## config.mk

```make
export PLATFORM = asap7
export DESIGN_NAME = gcd_requester
export DESIGN_NICKNAME = d
export VERILOG_FILES = /design/src/rtl/gcd_requester.sv
export SDC_FILE = /design/constraint.sdc
export NUM_CORES = 1
export LEC_CHECK = 0
export ABC_AREA = 1
export ABC_CLOCK_PERIOD_IN_PS = 440
export BUFFER_PORTS_ARGS = -buffer_cell BUFx2_ASAP7_75t_R
export CORE_ASPECT_RATIO = 0.8
export CORE_MARGIN = 0.5
export CORE_UTILIZATION = 45
export CORNER = TC
export DETAILED_ROUTE_END_ITERATION = 12
export PLACE_DENSITY = 0.64
export SYNTH_ARGS = -nofsm -noshare
export SYNTH_HDL_FRONTEND = slang
export SYNTH_SLANG_ARGS = --single-unit
```

## constraint.sdc

```tcl
# times in ps, capacitances in fF
create_clock -name clk -period 440 [get_ports clk]
set_input_delay 66 -clock clk [delete_from_list [all_inputs] [get_ports clk]]
set_output_delay 66 -clock clk [all_outputs]
set_load 1 [all_outputs]
```

## src/rtl/gcd_requester.sv

```systemverilog
`default_nettype none
// ============================================================================
// Module   : gcd_requester
// Purpose  : Initiator side of the gcd start/finish handshake. Accepts an
//            operand pair over a valid/ready port, fires a one-cycle start
//            pulse at a gcd responder, waits for its finish strobe and
//            returns the result together with the measured responder latency
//            in cycles. A timeout aborts the wait if the responder hangs.
//            Pairs with a zero operand are answered locally (gcd = a|b)
//            without starting the responder.
// Ports    : clk, rst          - clock, asynchronous active-high reset
//            in_valid/in_ready - upstream operand handshake (in_a, in_b)
//            gcd_start         - one-cycle start pulse to the responder
//            gcd_a/gcd_b       - operands, held stable from ISSUE until HOLD
//            gcd_result        - responder result, sampled with gcd_finish
//            gcd_finish        - responder done strobe (ignored outside WAIT)
//            out_valid/out_ready - downstream result handshake
//            out_gcd           - result (0 on timeout)
//            out_cycles        - start-to-finish latency in cycles
//            out_timeout       - result was aborted by timeout
//            stat_min/stat_max/stat_count - latency statistics, present only
//            when GCD_REQ_STATS_EN is defined
// Options  : GCD_REQ_STATS_EN  - adds latency statistics outputs
// Revision : 1.0 - initial release
// ============================================================================
module gcd_requester #(
    parameter int WIDTH   = 8,
    parameter int CNT_W   = 16,
    parameter int TIMEOUT = 10000   // must be < 2**CNT_W
) (
    input  logic             clk,
    input  logic             rst,
    input  logic             in_valid,
    output logic             in_ready,
    input  logic [WIDTH-1:0] in_a,
    input  logic [WIDTH-1:0] in_b,
    output logic             gcd_start,
    output logic [WIDTH-1:0] gcd_a,
    output logic [WIDTH-1:0] gcd_b,
    input  logic [WIDTH-1:0] gcd_result,
    input  logic             gcd_finish,
    output logic             out_valid,
    input  logic             out_ready,
    output logic [WIDTH-1:0] out_gcd,
    output logic [CNT_W-1:0] out_cycles,
`ifdef GCD_REQ_STATS_EN
    output logic [CNT_W-1:0] stat_min,
    output logic [CNT_W-1:0] stat_max,
    output logic [CNT_W-1:0] stat_count,
`endif
    output logic             out_timeout
);

    typedef enum logic [1:0] {
        S_IDLE  = 2'd0,
        S_ISSUE = 2'd1,
        S_WAIT  = 2'd2,
        S_HOLD  = 2'd3
    } state_t;

    localparam logic [CNT_W-1:0] C_TIMEOUT = CNT_W'(TIMEOUT);
    localparam logic [CNT_W-1:0] C_ONE     = CNT_W'(1);

    state_t             state_q;
    logic               in_ready_q;
    logic               gcd_start_q;
    logic [WIDTH-1:0]   a_q;
    logic [WIDTH-1:0]   b_q;
    logic [CNT_W-1:0]   cnt_q;
    logic               out_valid_q;
    logic [WIDTH-1:0]   out_gcd_q;
    logic [CNT_W-1:0]   out_cycles_q;
    logic               out_timeout_q;

    // Latency including the current edge: the edge that sampled gcd_start
    // is edge 0, so a finish seen on the first WAIT edge reports 1.
    logic [CNT_W-1:0]   cnt_d;
    assign cnt_d = cnt_q + C_ONE;

`ifdef GCD_REQ_STATS_EN
    logic [CNT_W-1:0]   stat_min_q;
    logic [CNT_W-1:0]   stat_max_q;
    logic [CNT_W-1:0]   stat_count_q;
`endif

    always_ff @(posedge clk or posedge rst) begin
        if (rst) begin
            state_q       <= S_IDLE;
            in_ready_q    <= 1'b1;
            gcd_start_q   <= 1'b0;
            a_q           <= '0;
            b_q           <= '0;
            cnt_q         <= '0;
            out_valid_q   <= 1'b0;
            out_gcd_q     <= '0;
            out_cycles_q  <= '0;
            out_timeout_q <= 1'b0;
`ifdef GCD_REQ_STATS_EN
            stat_min_q    <= '1;
            stat_max_q    <= '0;
            stat_count_q  <= '0;
`endif
        end else begin
            case (state_q)
                S_IDLE: begin
                    if (in_valid && in_ready_q) begin
                        a_q        <= in_a;
                        b_q        <= in_b;
                        in_ready_q <= 1'b0;
                        if ((in_a == '0) || (in_b == '0)) begin
                            // gcd(x,0) = x, so the responder is bypassed.
                            out_gcd_q     <= in_a | in_b;
                            out_cycles_q  <= '0;
                            out_timeout_q <= 1'b0;
                            out_valid_q   <= 1'b1;
                            state_q       <= S_HOLD;
                        end else begin
                            gcd_start_q <= 1'b1;
                            state_q     <= S_ISSUE;
                        end
                    end
                end

                S_ISSUE: begin
                    gcd_start_q <= 1'b0;
                    cnt_q       <= '0;
                    state_q     <= S_WAIT;
                end

                S_WAIT: begin
                    // Finish is tested first so it wins over a coincident timeout.
                    if (gcd_finish) begin
                        out_gcd_q     <= gcd_result;
                        out_cycles_q  <= cnt_d;
                        out_timeout_q <= 1'b0;
                        out_valid_q   <= 1'b1;
                        state_q       <= S_HOLD;
`ifdef GCD_REQ_STATS_EN
                        if (cnt_d < stat_min_q) begin
                            stat_min_q <= cnt_d;
                        end
                        if (cnt_d > stat_max_q) begin
                            stat_max_q <= cnt_d;
                        end
                        if (stat_count_q != '1) begin
                            stat_count_q <= stat_count_q + C_ONE;
                        end
`endif
                    end else if (cnt_d == C_TIMEOUT) begin
                        out_gcd_q     <= '0;
                        out_cycles_q  <= C_TIMEOUT;
                        out_timeout_q <= 1'b1;
                        out_valid_q   <= 1'b1;
                        state_q       <= S_HOLD;
                    end else begin
                        cnt_q <= cnt_d;
                    end
                end

                S_HOLD: begin
                    // No accept on the handshake edge; IDLE takes the next
                    // pair one cycle later at the earliest.
                    if (out_ready) begin
                        out_valid_q <= 1'b0;
                        in_ready_q  <= 1'b1;
                        state_q     <= S_IDLE;
                    end
                end

                default: begin
                    state_q     <= S_IDLE;
                    in_ready_q  <= 1'b1;
                    gcd_start_q <= 1'b0;
                    out_valid_q <= 1'b0;
                end
            endcase
        end
    end

    assign in_ready    = in_ready_q;
    assign gcd_start   = gcd_start_q;
    assign gcd_a       = a_q;
    assign gcd_b       = b_q;
    assign out_valid   = out_valid_q;
    assign out_gcd     = out_gcd_q;
    assign out_cycles  = out_cycles_q;
    assign out_timeout = out_timeout_q;

`ifdef GCD_REQ_STATS_EN
    assign stat_min   = stat_min_q;
    assign stat_max   = stat_max_q;
    assign stat_count = stat_count_q;
`endif

endmodule
`default_nettype wire

```

==> PnR_summary.wiki, run 1 <==
{| class="wikitable"
! Metric !! Value
|-
| Run status || complete, no violations
|-
| Via count of the first global-routing pass || ~3,900
|-
| TritonCTS sink count || between 60 and 70
|-
| Via density per instance || 6.273
|-
| Relative slew slack || 0.4824
|-
| Type of the worst min-delay path || in -> reg
|-
| Routed WL per cell || 1.747 um
|-
| Required time worst endpoint || just under 500 ps
|-
| Synthesized-area fraction occupied by xor and xnor cells || 0.01341
|-
| Clock-pin slew on the worst setup and hold paths || around 22 ps
|-
| Die Ht || ~11 um
|-
| Slack of the worst reg-to-reg path || between 30 and 40 ps
|-
| Global-route track usage on M4 || 0.02393
|-
| Most common library cell in the layout ignoring fill and taps || INVx1_ASAP7_75t_R
|-
| Final TNS setup || 0 ps
|-
| Crit path max fanout || 17
|-
| Total length of routed wires || 1.158 mm
|-
| Number of hold buffers added after cts || 0
|-
| Die ar. || about 160 um2
|-
| Commonest cells after routing, fill and taps aside || INVx1_ASAP7_75t_R, BUFx2_ASAP7_75t_R, DFFASRHQNx1_ASAP7_75t_R, TIEHIx1_ASAP7_75t_R, NAND2x1_ASAP7_75t_R
|-
| DRC violation count after routing || 0
|-
| Total of flip-flops plus latches after synthesis || 62
|-
| Fraction of M2 tracks used by global routing || 0.2504
|-
| Final Net Count || 611
|-
| Post-synthesis sequential area ratio || 0.3861
|-
| Area of the core region || roughly 130 um2
|-
| Clk root buf || BUFx4_ASAP7_75t_R
|-
| Post-layout instance count excluding filler cells || ~660
|-
| Mapped Avg Cell Area || 0.1368 um2
|-
| Transition time at the pin with the least slew margin || between 150 and 200 ps
|-
| Last weighted congestion value of the routability-driven placer || about 0.58
|-
| Routed via count || ~4,200
|-
| Hold Vio Cnt, Final || 0
|-
| Global router's overall resource usage || 0.09295
|-
| Simple-gate area share of the yosys netlist || 0.3380
|-
| Most Crowded Layer GR || M2
|-
| Number of setup violations in the final report || 0
|-
| Worst-Skew Late Latency || 62 ps
|-
| H-tree levels || 3
|-
| Setup repair after global routing missed its margin || false
|-
| Synthesis-to-finish area growth || 18.06%
|-
| Shortest clock period the worst path allows after layout || 406.3 ps
|-
| # Max-Cap Violations || 0
|-
| Peak ir drop on the vdd network || ~3600 uV
|-
| Critical Path Source Type || flop
|-
| Port Buf Inserts || a little over 70
|-
| Initial core utilization || 0.4578
|-
| Library cells used by synthesis || 28
|-
| Wire length of the first global-routing pass || roughly 1.9 mm
|-
| I/O pin total || 73
|-
| CTS max path bufs || 2
|-
| Tcrit/Tclk final || 0.9235
|-
| Residual antenna-violating net count after detailed routing || 0
|-
| Synthesized area || 60.87 um2
|-
| Endpoint kind of the worst setup timing path || flop
|-
| Power per cell area || 11,130 mW/mm2
|-
| Maximum operating frequency || ~2500 MHz
|-
| GRT overflow || 0
|-
| Die W || approximately 14 um
|-
| Largest family of logic cells by synthesized area || simple AND/OR/NAND/NOR gates
|-
| Leakage power total || around 51 nW
|-
| Number of buffers inserted by post-CTS setup repair || 0
|-
| Placed cell count || between 600 and 700
|-
| Critical path class || reg -> reg
|-
| Fraction of final layout cells with drive strength greater than 1 || 0.3135
|-
| Compound-gate portion of the synthesized area || 0.1691
|-
| Count of TritonRoute iterations in the first routing pass || 3
|-
| Number of core rows || 38
|-
| Instance count of the mapped netlist || between 400 and 500
|-
| Adder-cell area share of the yosys netlist || 0
|-
| ANT cells || 0
|-
| Post-CTS resize count || 0
|-
| TritonCTS clock tree || built
|-
| M3 GRT Util || 0.1627
|-
| Num CTS Buffers || 9
|-
| Data arrival time at the worst-slack endpoint || between 400 and 500 ps
|-
| Largest net degree at the start of global routing || 34
|-
| Worst Skew || roughly 4.1 ps
|-
| Count of warnings emitted by yosys || 1
|-
| Final number of max-transition violations || 0
|-
| Iteration-0 DRC count of the detailed router || 55
|-
| HPWL after detailed placement || about 910 um
|}
kinds of logic after synthesis:
logic type	count (synthesis)
AND/OR/NAND/NOR	184
other	1
flip-flops	62
buffers and inverters	99
XOR/XNOR	5
AO/OA/AOI/OAI	94
synthesized netlist by cell type, drive strengths merged:
library cell | instances | area, um2
AND2 | 16 | 1.400
AND3 | 6 | 0.5249
AO21 | 12 | 1.050
AO32 | 1 | 0.1166
AOI21 | 14 | 1.633
AOI22 | 1 | 0.1458
BUF | 18 | 2.056
DFFASRHQN | 62 | 23.50
INV | 81 | 3.587
NAND2 | 78 | 8.398
NAND3 | 27 | 4.461
NOR2 | 46 | 4.549
NOR3 | 3 | 0.4811
OA21 | 24 | 2.449
OAI21 | 42 | 4.899
OR3 | 4 | 0.3499
OR4 | 4 | 0.4082
TIEHI | 1 | 0.04374
XOR2 | 5 | 0.8165
metal layers:
metal  share of wire  wire (um)  vias up
M1                 -          -     1593
M2              0.46        529     2319
M3              0.45        523      196
M4             0.065         75       51
M5             0.025         29        0
M6                 0          0        0
M7                 0          0        -
state kept, by name, indices dropped and copies added, names as in the netlist:
register / count
gcd_b: 8
out_timeout: 1
state_q: 2
out_gcd: 8
gcd_start: 1
gcd_a: 8
out_valid: 1
out_cycles: 16
cnt_q: 16
in_ready: 1
metrics by stage:
step	cell area [um2]	hold WS (ps)	power, mW	setup slack [ps]	util
floorplan	63.54	54.76	0.6002	53.65	-
global placement	70.04	56.80	0.6701	42.18	0.5268
detailed placement	70.04	56.66	0.6743	36.92	0.5268
CTS	71.86	25.55	0.8046	38.48	0.5405
global route	71.86	23.68	0.8329	21.32	0.5405
finish	71.86	26.76	0.7996	33.66	0.5405
report_power, final:
part	internal [mW]	switching (mW)
sequential	0.215	0.0370
combinational	0.170	0.246
clock	0.0672	0.0646
cell type report:
cell class                      instances  area [um2]
Clock buffer                           12       1.502
Clock inverter                          4      0.3208
Fill cell                             751       61.10
Inverter                               81       3.601
Multi-Input combinational cell        283       31.68
Sequential cell                        62       23.50
Tap cell                               76       2.216
Tie cell                               62       2.712
Timing Repair Buffer                   83       6.328
path summary, 6_finish.rpt:
check / start / end / depth (start not counted)
min in group asynchronous: rst / gcd_b[0]$_DFFE_PP0P_ / 2
setup / recovery: cnt_q[0]$_DFFE_PP0P_ / out_gcd[0]$_DFFE_PP0P_ / 11
max in group asynchronous: rst / gcd_a[5]$_DFFE_PP0P_ / 3
hold reg to reg: out_cycles[11]$_DFFE_PP0P_ / out_cycles[11]$_DFFE_PP0P_ / 1
setup reg to reg: cnt_q[0]$_DFFE_PP0P_ / out_gcd[0]$_DFFE_PP0P_ / 11
hold / removal: gcd_finish / out_cycles[1]$_DFFE_PP0P_ / 3
worst max-delay path, stage by stage (launching register included):
cell                     delay [ps]
DFFASRHQNx1_ASAP7_75t_R          83
NOR2x2_ASAP7_75t_R               42
NAND2x2_ASAP7_75t_R              41
NOR2x2_ASAP7_75t_R               31
NAND3x2_ASAP7_75t_R              21
AOI21x1_ASAP7_75t_R              21
NAND2x1_ASAP7_75t_R              17
NOR2x1_ASAP7_75t_R               13
AOI21x1_ASAP7_75t_R              23
BUFx3_ASAP7_75t_R                48
OAI21x1_ASAP7_75t_R              22
NAND2x2_ASAP7_75t_R              15
(Power assumes the default switching activity.)
==> inputs of run 2 (changes only) <==
Settings changed: ABC_CLOCK_PERIOD_IN_PS 440 to 470, CORE_UTILIZATION 45 to 25, PLACE_DENSITY 0.64 to 0.4, RECOVER_POWER set to 25.
Clock period 440 ps to 470 ps, I/O delays scaled along.
==> run 2 against run 1 <==
Design area up 0.69%; core utilization down 24 points; critical path type unchanged; hold slack better by 3.4 ps; cell count up 3.8%; largest power group unchanged; sequential share of layout area down 0.22 points; via count down 0.91%; clock skew up 0.51 ps; global-route usage down 2.9 points; flip-flop and latch count unchanged; first-iteration DRC count up 35%; power down 6.1%.
==> PnR_summary.wiki, run 2 (synthesis gave the netlist of run 1 again) <==
{| class="wikitable"
! Metric !! Value
|-
| TritonCTS sink count || 62 (unchanged)
|-
| Peak ir drop on the vdd network || 2552 uV (-29%)
|-
| Residual antenna-violating net count after detailed routing || 0 (unchanged)
|-
| Data arrival time at the worst-slack endpoint || 455 ps (+4 ps)
|-
| Area of the core region || 239.4 um2 (+80%)
|-
| Global router's overall resource usage || 0.06359 (-0.02936)
|-
| Commonest cells after routing, fill and taps aside || INVx1_ASAP7_75t_R, BUFx2_ASAP7_75t_R, DFFASRHQNx1_ASAP7_75t_R, TIEHIx1_ASAP7_75t_R, NAND2x1_ASAP7_75t_R
|-
| Via density per instance || 5.990 (-4.5%)
|-
| Number of setup violations in the final report || 0 (unchanged)
|-
| Final Net Count || 610 (-0.16%)
|-
| Last weighted congestion value of the routability-driven placer || 0.5540 (-4.4%)
|-
| Relative slew slack || 0.2827 (-0.1997)
|-
| Initial core utilization || 0.2542 (-0.2036)
|-
| Most common library cell in the layout ignoring fill and taps || INVx1_ASAP7_75t_R
|-
| Count of TritonRoute iterations in the first routing pass || 3 (unchanged)
|-
| HPWL after detailed placement || 1.060 mm (+17%)
|-
| Clk root buf || BUFx4_ASAP7_75t_R
|-
| Endpoint kind of the worst setup timing path || flop
|-
| Share of total power in sequential cells || 0.314 (about the same)
|-
| Critical path class || reg -> reg
|-
| Largest net degree at the start of global routing || 50 (+47%)
|-
| H-tree levels || 3 (unchanged)
|-
| Die Ht || 14.96 um (+31%)
|-
| CP peak stage delay || 83 ps (about the same)
|-
| Design internal power || 0.4234 mW (-6.3%)
|-
| Iteration-0 DRC count of the detailed router || 74 (+35%)
|-
| Type of the worst min-delay path || in -> async
|-
| Run status || complete, no violations
|-
| Cell with the most instances on the worst path || NOR2x2_ASAP7_75t_R
|-
| Routed WL per cell || 1.994 um (+14%)
|-
| Setup repair after global routing missed its margin || false
|-
| Pre-CTS setup slack || 60.56 ps (+23.64 ps)
|-
| Number of buffers inserted by post-CTS setup repair || 0 (unchanged)
|-
| DRC violation count after routing || 0 (unchanged)
|-
| Reported net switching power || 0.3273 mW (-5.8%)
|-
| Total length of routed wires || 1.372 mm (+18%)
|-
| Clock-pin slew on the worst setup and hold paths || 23 ps (about the same)
|-
| TritonCTS clock tree || built
|-
| Maximum operating frequency || 2433 MHz (-1.2%)
|-
| Instance area after placement || 70.60 um2 (+0.79%)
|-
| Wire length of the first global-routing pass || 2.174 mm (+15%)
|-
| Routed via count || 4,121 (-0.91%)
|-
| Final std cell area, no fill || 72.36 um2 (+0.69%)
|-
| Die W || 18.45 um (+32%)
|-
| Transition time at the pin with the least slew margin || 229.5 ps (+63.91 ps)
|-
| Leakage power total || 50.16 nW (-1.1%)
|-
| CTS max path bufs || 2 (unchanged)
|-
| GRT overflow || 0 (unchanged)
|-
| Part of the total power dissipated in combinational logic || 0.522 (+0.002)
|-
| Final TNS setup || 0 ps (unchanged)
|-
| Crit path max fanout || 16 (-1)
|-
| Via count of the first global-routing pass || 4,048 (+3.6%)
|-
| I/O pin total || 73 (unchanged)
|-
| Shortest clock period the worst path allows after layout || 411.1 ps (+4.733 ps)
|-
| Worst-Skew Late Latency || 63 ps (about the same)
|-
| Final number of max-transition violations || 0 (unchanged)
|-
| Num CTS Buffers || 9 (unchanged)
|-
| Number of hold buffers added after cts || 0 (unchanged)
|-
| Required time worst endpoint || 514 ps (+29 ps)
|-
| Fraction of power spent switching nets || 0.4360 (+0.001301)
|-
| Fraction of final layout cells with drive strength greater than 1 || 0.3106 (-0.002878)
|-
| Power per cell area || 10,380 mW/mm2 (-6.7%)
|-
| # Max-Cap Violations || 0 (unchanged)
|-
| Final Core Density || 0.3022 (-0.2382)
|-
| Setup ws final || 58.92 ps (+25.27 ps)
|-
| Port Buf Inserts || 72 (unchanged)
|-
| ANT cells || 0 (unchanged)
|-
| Clock network fraction of total power || 0.164 (about the same)
|-
| Hold Vio Cnt, Final || 0 (unchanged)
|-
| Number of core rows || 51 (+34%)
|-
| Worst Skew || 4.645 ps (+0.5113 ps)
|-
| Die ar. || 275.9 um2 (+73%)
|-
| Post-CTS resize count || 0 (unchanged)
|-
| Synthesis-to-finish area growth || 18.88%
|-
| Critical Path Source Type || flop
|-
| Cell breakdown of the critical path || NOR2x2, NAND2x2, NOR2x2, AOI21x1, NOR2x2, NOR3x1, NAND2x1, OAI21x1, BUFx3, NAND3x1, NAND2x2
|-
| Tcrit/Tclk final || 0.8746 (-0.04888)
|-
| Cell with the largest stage delay on the worst path || DFFASRHQNx1_ASAP7_75t_R
|}
==> run 2: cell count changes in the layout (fill, tap and decap cells not counted), sizes merged <==
cell  before  now
INV       85   83
BUF       95   96
==> run 2: worst max-delay path, delay by kind of cell, from the launching register on <==
kind,cells,cell delay [ps]
simple gates,8,207
flops,1,83
buf+inv,1,48
compound gates,2,42
==> run 2: per-stage QoR <==
stage	hold slack (ps)	std cells	power, mW
finish	30.12	688	0.7508
global route	26.76	688	0.7881
CTS	12.98	688	0.7624
detailed placement	56.83	672	0.6386
global placement	56.57	672	0.6375
floorplan	54.76	506	0.5619
==> run 2: worst paths after layout <==
path / from / endpoint / depth (start not counted) / slack [ps]
min in group clk: gcd_finish / out_cycles[1]$_DFFE_PP0P_ / 3 / 31
hold reg to reg: out_cycles[3]$_DFFE_PP0P_ / out_cycles[3]$_DFFE_PP0P_ / 1 / 56
setup / recovery: cnt_q[0]$_DFFE_PP0P_ / cnt_q[6]$_DFFE_PP0P_ / 11 / 59
hold / removal: rst / out_cycles[1]$_DFFE_PP0P_ / 2 / 30
max in group asynchronous: rst / out_timeout$_DFFE_PP0P_ / 3 / 276
setup reg to reg: cnt_q[0]$_DFFE_PP0P_ / cnt_q[6]$_DFFE_PP0P_ / 11 / 59
==> run 2: routing by layer <==
metal | GRT usage | routed length (um)
M7 | 0 | 0
M5 | 0.01931 | 42
M3 | 0.1082 | 585
M6 | 0 | 0
M2 | 0.1706 | 671
M4 | 0.01600 | 73
==> run 2: final cells by class <==
class                      count  area, um2
clock buffer                  14      1.648
clock inverter                 2     0.1458
fill                        1199      167.1
inverter                      81      3.587
multi-input combinational    283      31.68
sequential                    62      23.50
tap                          102      2.974
tie                           62      2.712
timing repair buffer          82      6.109
==> run 2: power by group through the flow <==
| stage | clock [mW] | combinational [mW] | sequential [mW] |
|---|---|---|---|
| floorplan | 0 | 0.329 | 0.233 |
| CTS | 0.127 | 0.399 | 0.236 |
| detailed placement | 0 | 0.399 | 0.240 |
| finish | 0.123 | 0.392 | 0.236 |
| global placement | 0 | 0.397 | 0.240 |
| global route | 0.132 | 0.417 | 0.239 |
==> inputs of run 3 (changes only) <==
Settings changed: ABC_CLOCK_PERIOD_IN_PS 470 to 460.
Clock period 470 ps to 460 ps, I/O delays scaled along.
==> run 3 against run 2 <==
The flow now finishes with violations (slew limit); sequential share of layout area about the same; global-route usage is 0.11 points higher; register-to-register slack worse by 11 ps; largest cell class unchanged; largest power group unchanged.
==> PnR_summary.wiki, run 3 (synthesis gave the netlist of run 1 again) <==
{| class="wikitable"
! Metric !! Value
|-
| Run status || finished, violations left
|-
| Violations in the final reports || slew limit
|-
| Commonest cells after routing, fill and taps aside || INVx1_ASAP7_75t_R, BUFx2_ASAP7_75t_R, DFFASRHQNx1_ASAP7_75t_R, TIEHIx1_ASAP7_75t_R, NAND2x1_ASAP7_75t_R
|-
| Worst-Skew Late Latency || 64 ps (about the same)
|-
| Area of the core region || 239.4 um2 (unchanged)
|-
| Hold WS || 28.78 ps (-1.349 ps)
|-
| CTS max path bufs || 2 (unchanged)
|-
| Die Ht || 14.96 um (unchanged)
|-
| Endpoint kind of the worst setup timing path || flop
|-
| Critical Path Source Type || flop
|-
| Clk root buf || BUFx4_ASAP7_75t_R
|-
| Routed M2 length || 710 um (+5.8%)
|-
| Maximum operating frequency || 2428 MHz (-0.19%)
|-
| Setup ws final || 48.16 ps (-10.76 ps)
|-
| Fill cell total of the finished layout || 1,176 (-1.9%)
|-
| Critical path class || reg -> reg
|-
| Final std cell area, no fill || 72.38 um2 (about the same)
|-
| Power Total || 0.7661 mW (+2.0%)
|-
| Pre-CTS setup slack || 53.78 ps (-6.781 ps)
|-
| Leakage power total || 50.15 nW (about the same)
|-
| Endpoint of the lowest-slack register-to-register path || cnt_q[12]$_DFFE_PP0P_
|-
| Last weighted congestion value of the routability-driven placer || 0.5609 (+1.2%)
|-
| Routed wire length on M4 || 68 um (-6.8%)
|-
| Final Net Count || 611 (+0.16%)
|-
| Relative slew slack || -0.1669 (-0.4495)
|-
| Start point of the worst hold path || in_a[7]
|-
| Number of setup violations in the final report || 0 (unchanged)
|-
| Number of core rows || 51 (unchanged)
|-
| Cell breakdown of the critical path || NOR2x2, NAND2x2, NOR2x2, AOI21x1, NOR2x2, NOR3x1, NAND2x1, OAI21x1, BUFx3, NAND3x1, NAND2x2
|-
| Worst Skew || 4.471 ps (-0.1742 ps)
|-
| Worst reg-to-reg path cell count || 11 (unchanged)
|-
| Cell with the most instances on the worst path || NOR2x2_ASAP7_75t_R
|-
| Final Core Density || 0.3023 (about the same)
|-
| DRC violation count after routing || 0 (unchanged)
|-
| Final number of max-transition violations || 42 (+42)
|-
| Fraction of final layout cells with drive strength greater than 1 || 0.3118 (+0.001174)
|-
| # Max-Cap Violations || 0 (unchanged)
|-
| Top routing layer used || M5
|-
| Via density per instance || 6.173 (+3.1%)
|-
| Power per cell area || 10,590 mW/mm2 (+2.0%)
|-
| Setup repair after global routing missed its margin || false
|-
| Hold path cells || 2
|-
| Post-CTS resize count || 0 (unchanged)
|-
| Number of buffers inserted by post-CTS setup repair || 0 (unchanged)
|-
| Slack of the worst reg-to-reg path || 48 ps (-11 ps)
|-
| Final TNS setup || 0 ps (unchanged)
|-
| Clock-pin slew on the worst setup and hold paths || 24 ps (about the same)
|-
| Routed WL per cell || 2.030 um (+1.8%)
|-
| Worst-case hold path end point || gcd_a[7]$_DFFE_PP0P_
|-
| Via count of the first global-routing pass || 4,096 (+1.2%)
|-
| Count of TritonRoute iterations in the first routing pass || 4 (+1)
|-
| Wire length of the first global-routing pass || 2.194 mm (+0.92%)
|-
| Largest net degree at the start of global routing || 42 (-16%)
|-
| Most common library cell in the layout ignoring fill and taps || INVx1_ASAP7_75t_R
|-
| Shortest clock period the worst path allows after layout || 411.8 ps (+0.7625 ps)
|-
| Num CTS Buffers || 9 (unchanged)
|-
| HPWL after detailed placement || 1.064 mm (+0.34%)
|-
| Peak ir drop on the vdd network || 2669 uV (+4.6%)
|-
| Data arrival time at the worst-slack endpoint || 457 ps (+2 ps)
|-
| Iteration-0 DRC count of the detailed router || 91 (+23%)
|-
| TritonCTS sink count || 62 (unchanged)
|-
| CP peak stage delay || 83 ps (about the same)
|-
| Instance area after placement || 70.68 um2 (+0.12%)
|-
| Worst r2r src || cnt_q[0]$_DFFE_PP0P_
|-
| Type of the worst min-delay path || in -> reg
|-
| Hold Vio Cnt, Final || 0 (unchanged)
|-
| Crit path max fanout || 16 (unchanged)
|-
| ANT cells || 0 (unchanged)
|-
| Initial core utilization || 0.2542 (unchanged)
|-
| Port Buf Inserts || 72 (unchanged)
|-
| Total length of routed M3 wires || 578 um (-1.2%)
|-
| TritonCTS clock tree || built
|-
| Transition time at the pin with the least slew margin || 373.4 ps (+143.9 ps)
|-
| Die ar. || 275.9 um2 (unchanged)
|-
| Tcrit/Tclk final || 0.8953 (+0.02067)
|-
| Buffer and inverter count on the worst path || 1 (unchanged)
|-
| Residual antenna-violating net count after detailed routing || 0 (unchanged)
|-
| Number of hold buffers added after cts || 0 (unchanged)
|-
| Post-layout instance count excluding filler cells || 689 (+0.15%)
|-
| Family with the most delay on the worst path || simple AND/OR/NAND/NOR gates
|-
| Cell with the largest stage delay on the worst path || DFFASRHQNx1_ASAP7_75t_R
|-
| Total length of routed wires || 1.399 mm (+2.0%)
|-
| Die W || 18.45 um (unchanged)
|-
| Global router's overall resource usage || 0.06472 (+0.001122)
|-
| GRT overflow || 0 (unchanged)
|-
| Routed via count || 4,253 (+3.2%)
|-
| Required time worst endpoint || 505 ps (-9 ps)
|-
| Placed cell count || 673 (+0.15%)
|-
| Synthesis-to-finish area growth || 18.90% (about the same)
|-
| H-tree levels || 3 (unchanged)
|-
| I/O pin total || 73 (unchanged)
|}
-- run 3: changes by cell type in the layout (fill, tap and decap cells not counted), sizes merged --
cell,change
BUF,-1
INV,+2
-- run 3: area by class of cell --
cell class / count / area (um2) / area share
Tap cell: 102 / 2.974 / 0.04110
Tie cell: 62 / 2.712 / 0.03747
Multi-Input combinational cell: 283 / 31.68 / 0.4378
Timing Repair Buffer: 83 / 6.197 / 0.08562
Sequential cell: 62 / 23.50 / 0.3247
Clock buffer: 12 / 1.371 / 0.01894
Inverter: 81 / 3.587 / 0.04956
Clock inverter: 4 / 0.3499 / 0.004835
-- run 3: worst max path at each step --
stage,from,to,slack [ps],depth (start not counted)
final,cnt_q[0]$_DFFE_PP0P_,cnt_q[12]$_DFFE_PP0P_,48,11
after global placement,cnt_q[0]$_DFFE_PP0P_,state_q[0]$_DFFE_PP0P_,56,10
after detailed placement,cnt_q[0]$_DFFE_PP0P_,state_q[1]$_DFFE_PP0P_,54,11
after global routing,cnt_q[0]$_DFFE_PP0P_,out_gcd[6]$_DFFE_PP0P_,28,11
after CTS,cnt_q[0]$_DFFE_PP0P_,out_gcd[6]$_DFFE_PP0P_,50,11
after floorplan,cnt_q[0]$_DFFE_PP0P_,out_valid$_DFFE_PP0P_,74,11
-- run 3: power by group --
group	internal, mW	switching, mW
logic	0.162	0.244
clock network	0.0577	0.0643
registers	0.205	0.0324
total	0.426	0.340
-- run 3: metal layers --
layer / vias up / track usage
M1: 1593 / -
M2: 2428 / 0.1786
M3: 179 / 0.1060
M4: 53 / 0.01657
M5: 0 / 0.01931
M6: 0 / 0
M7: - / 0
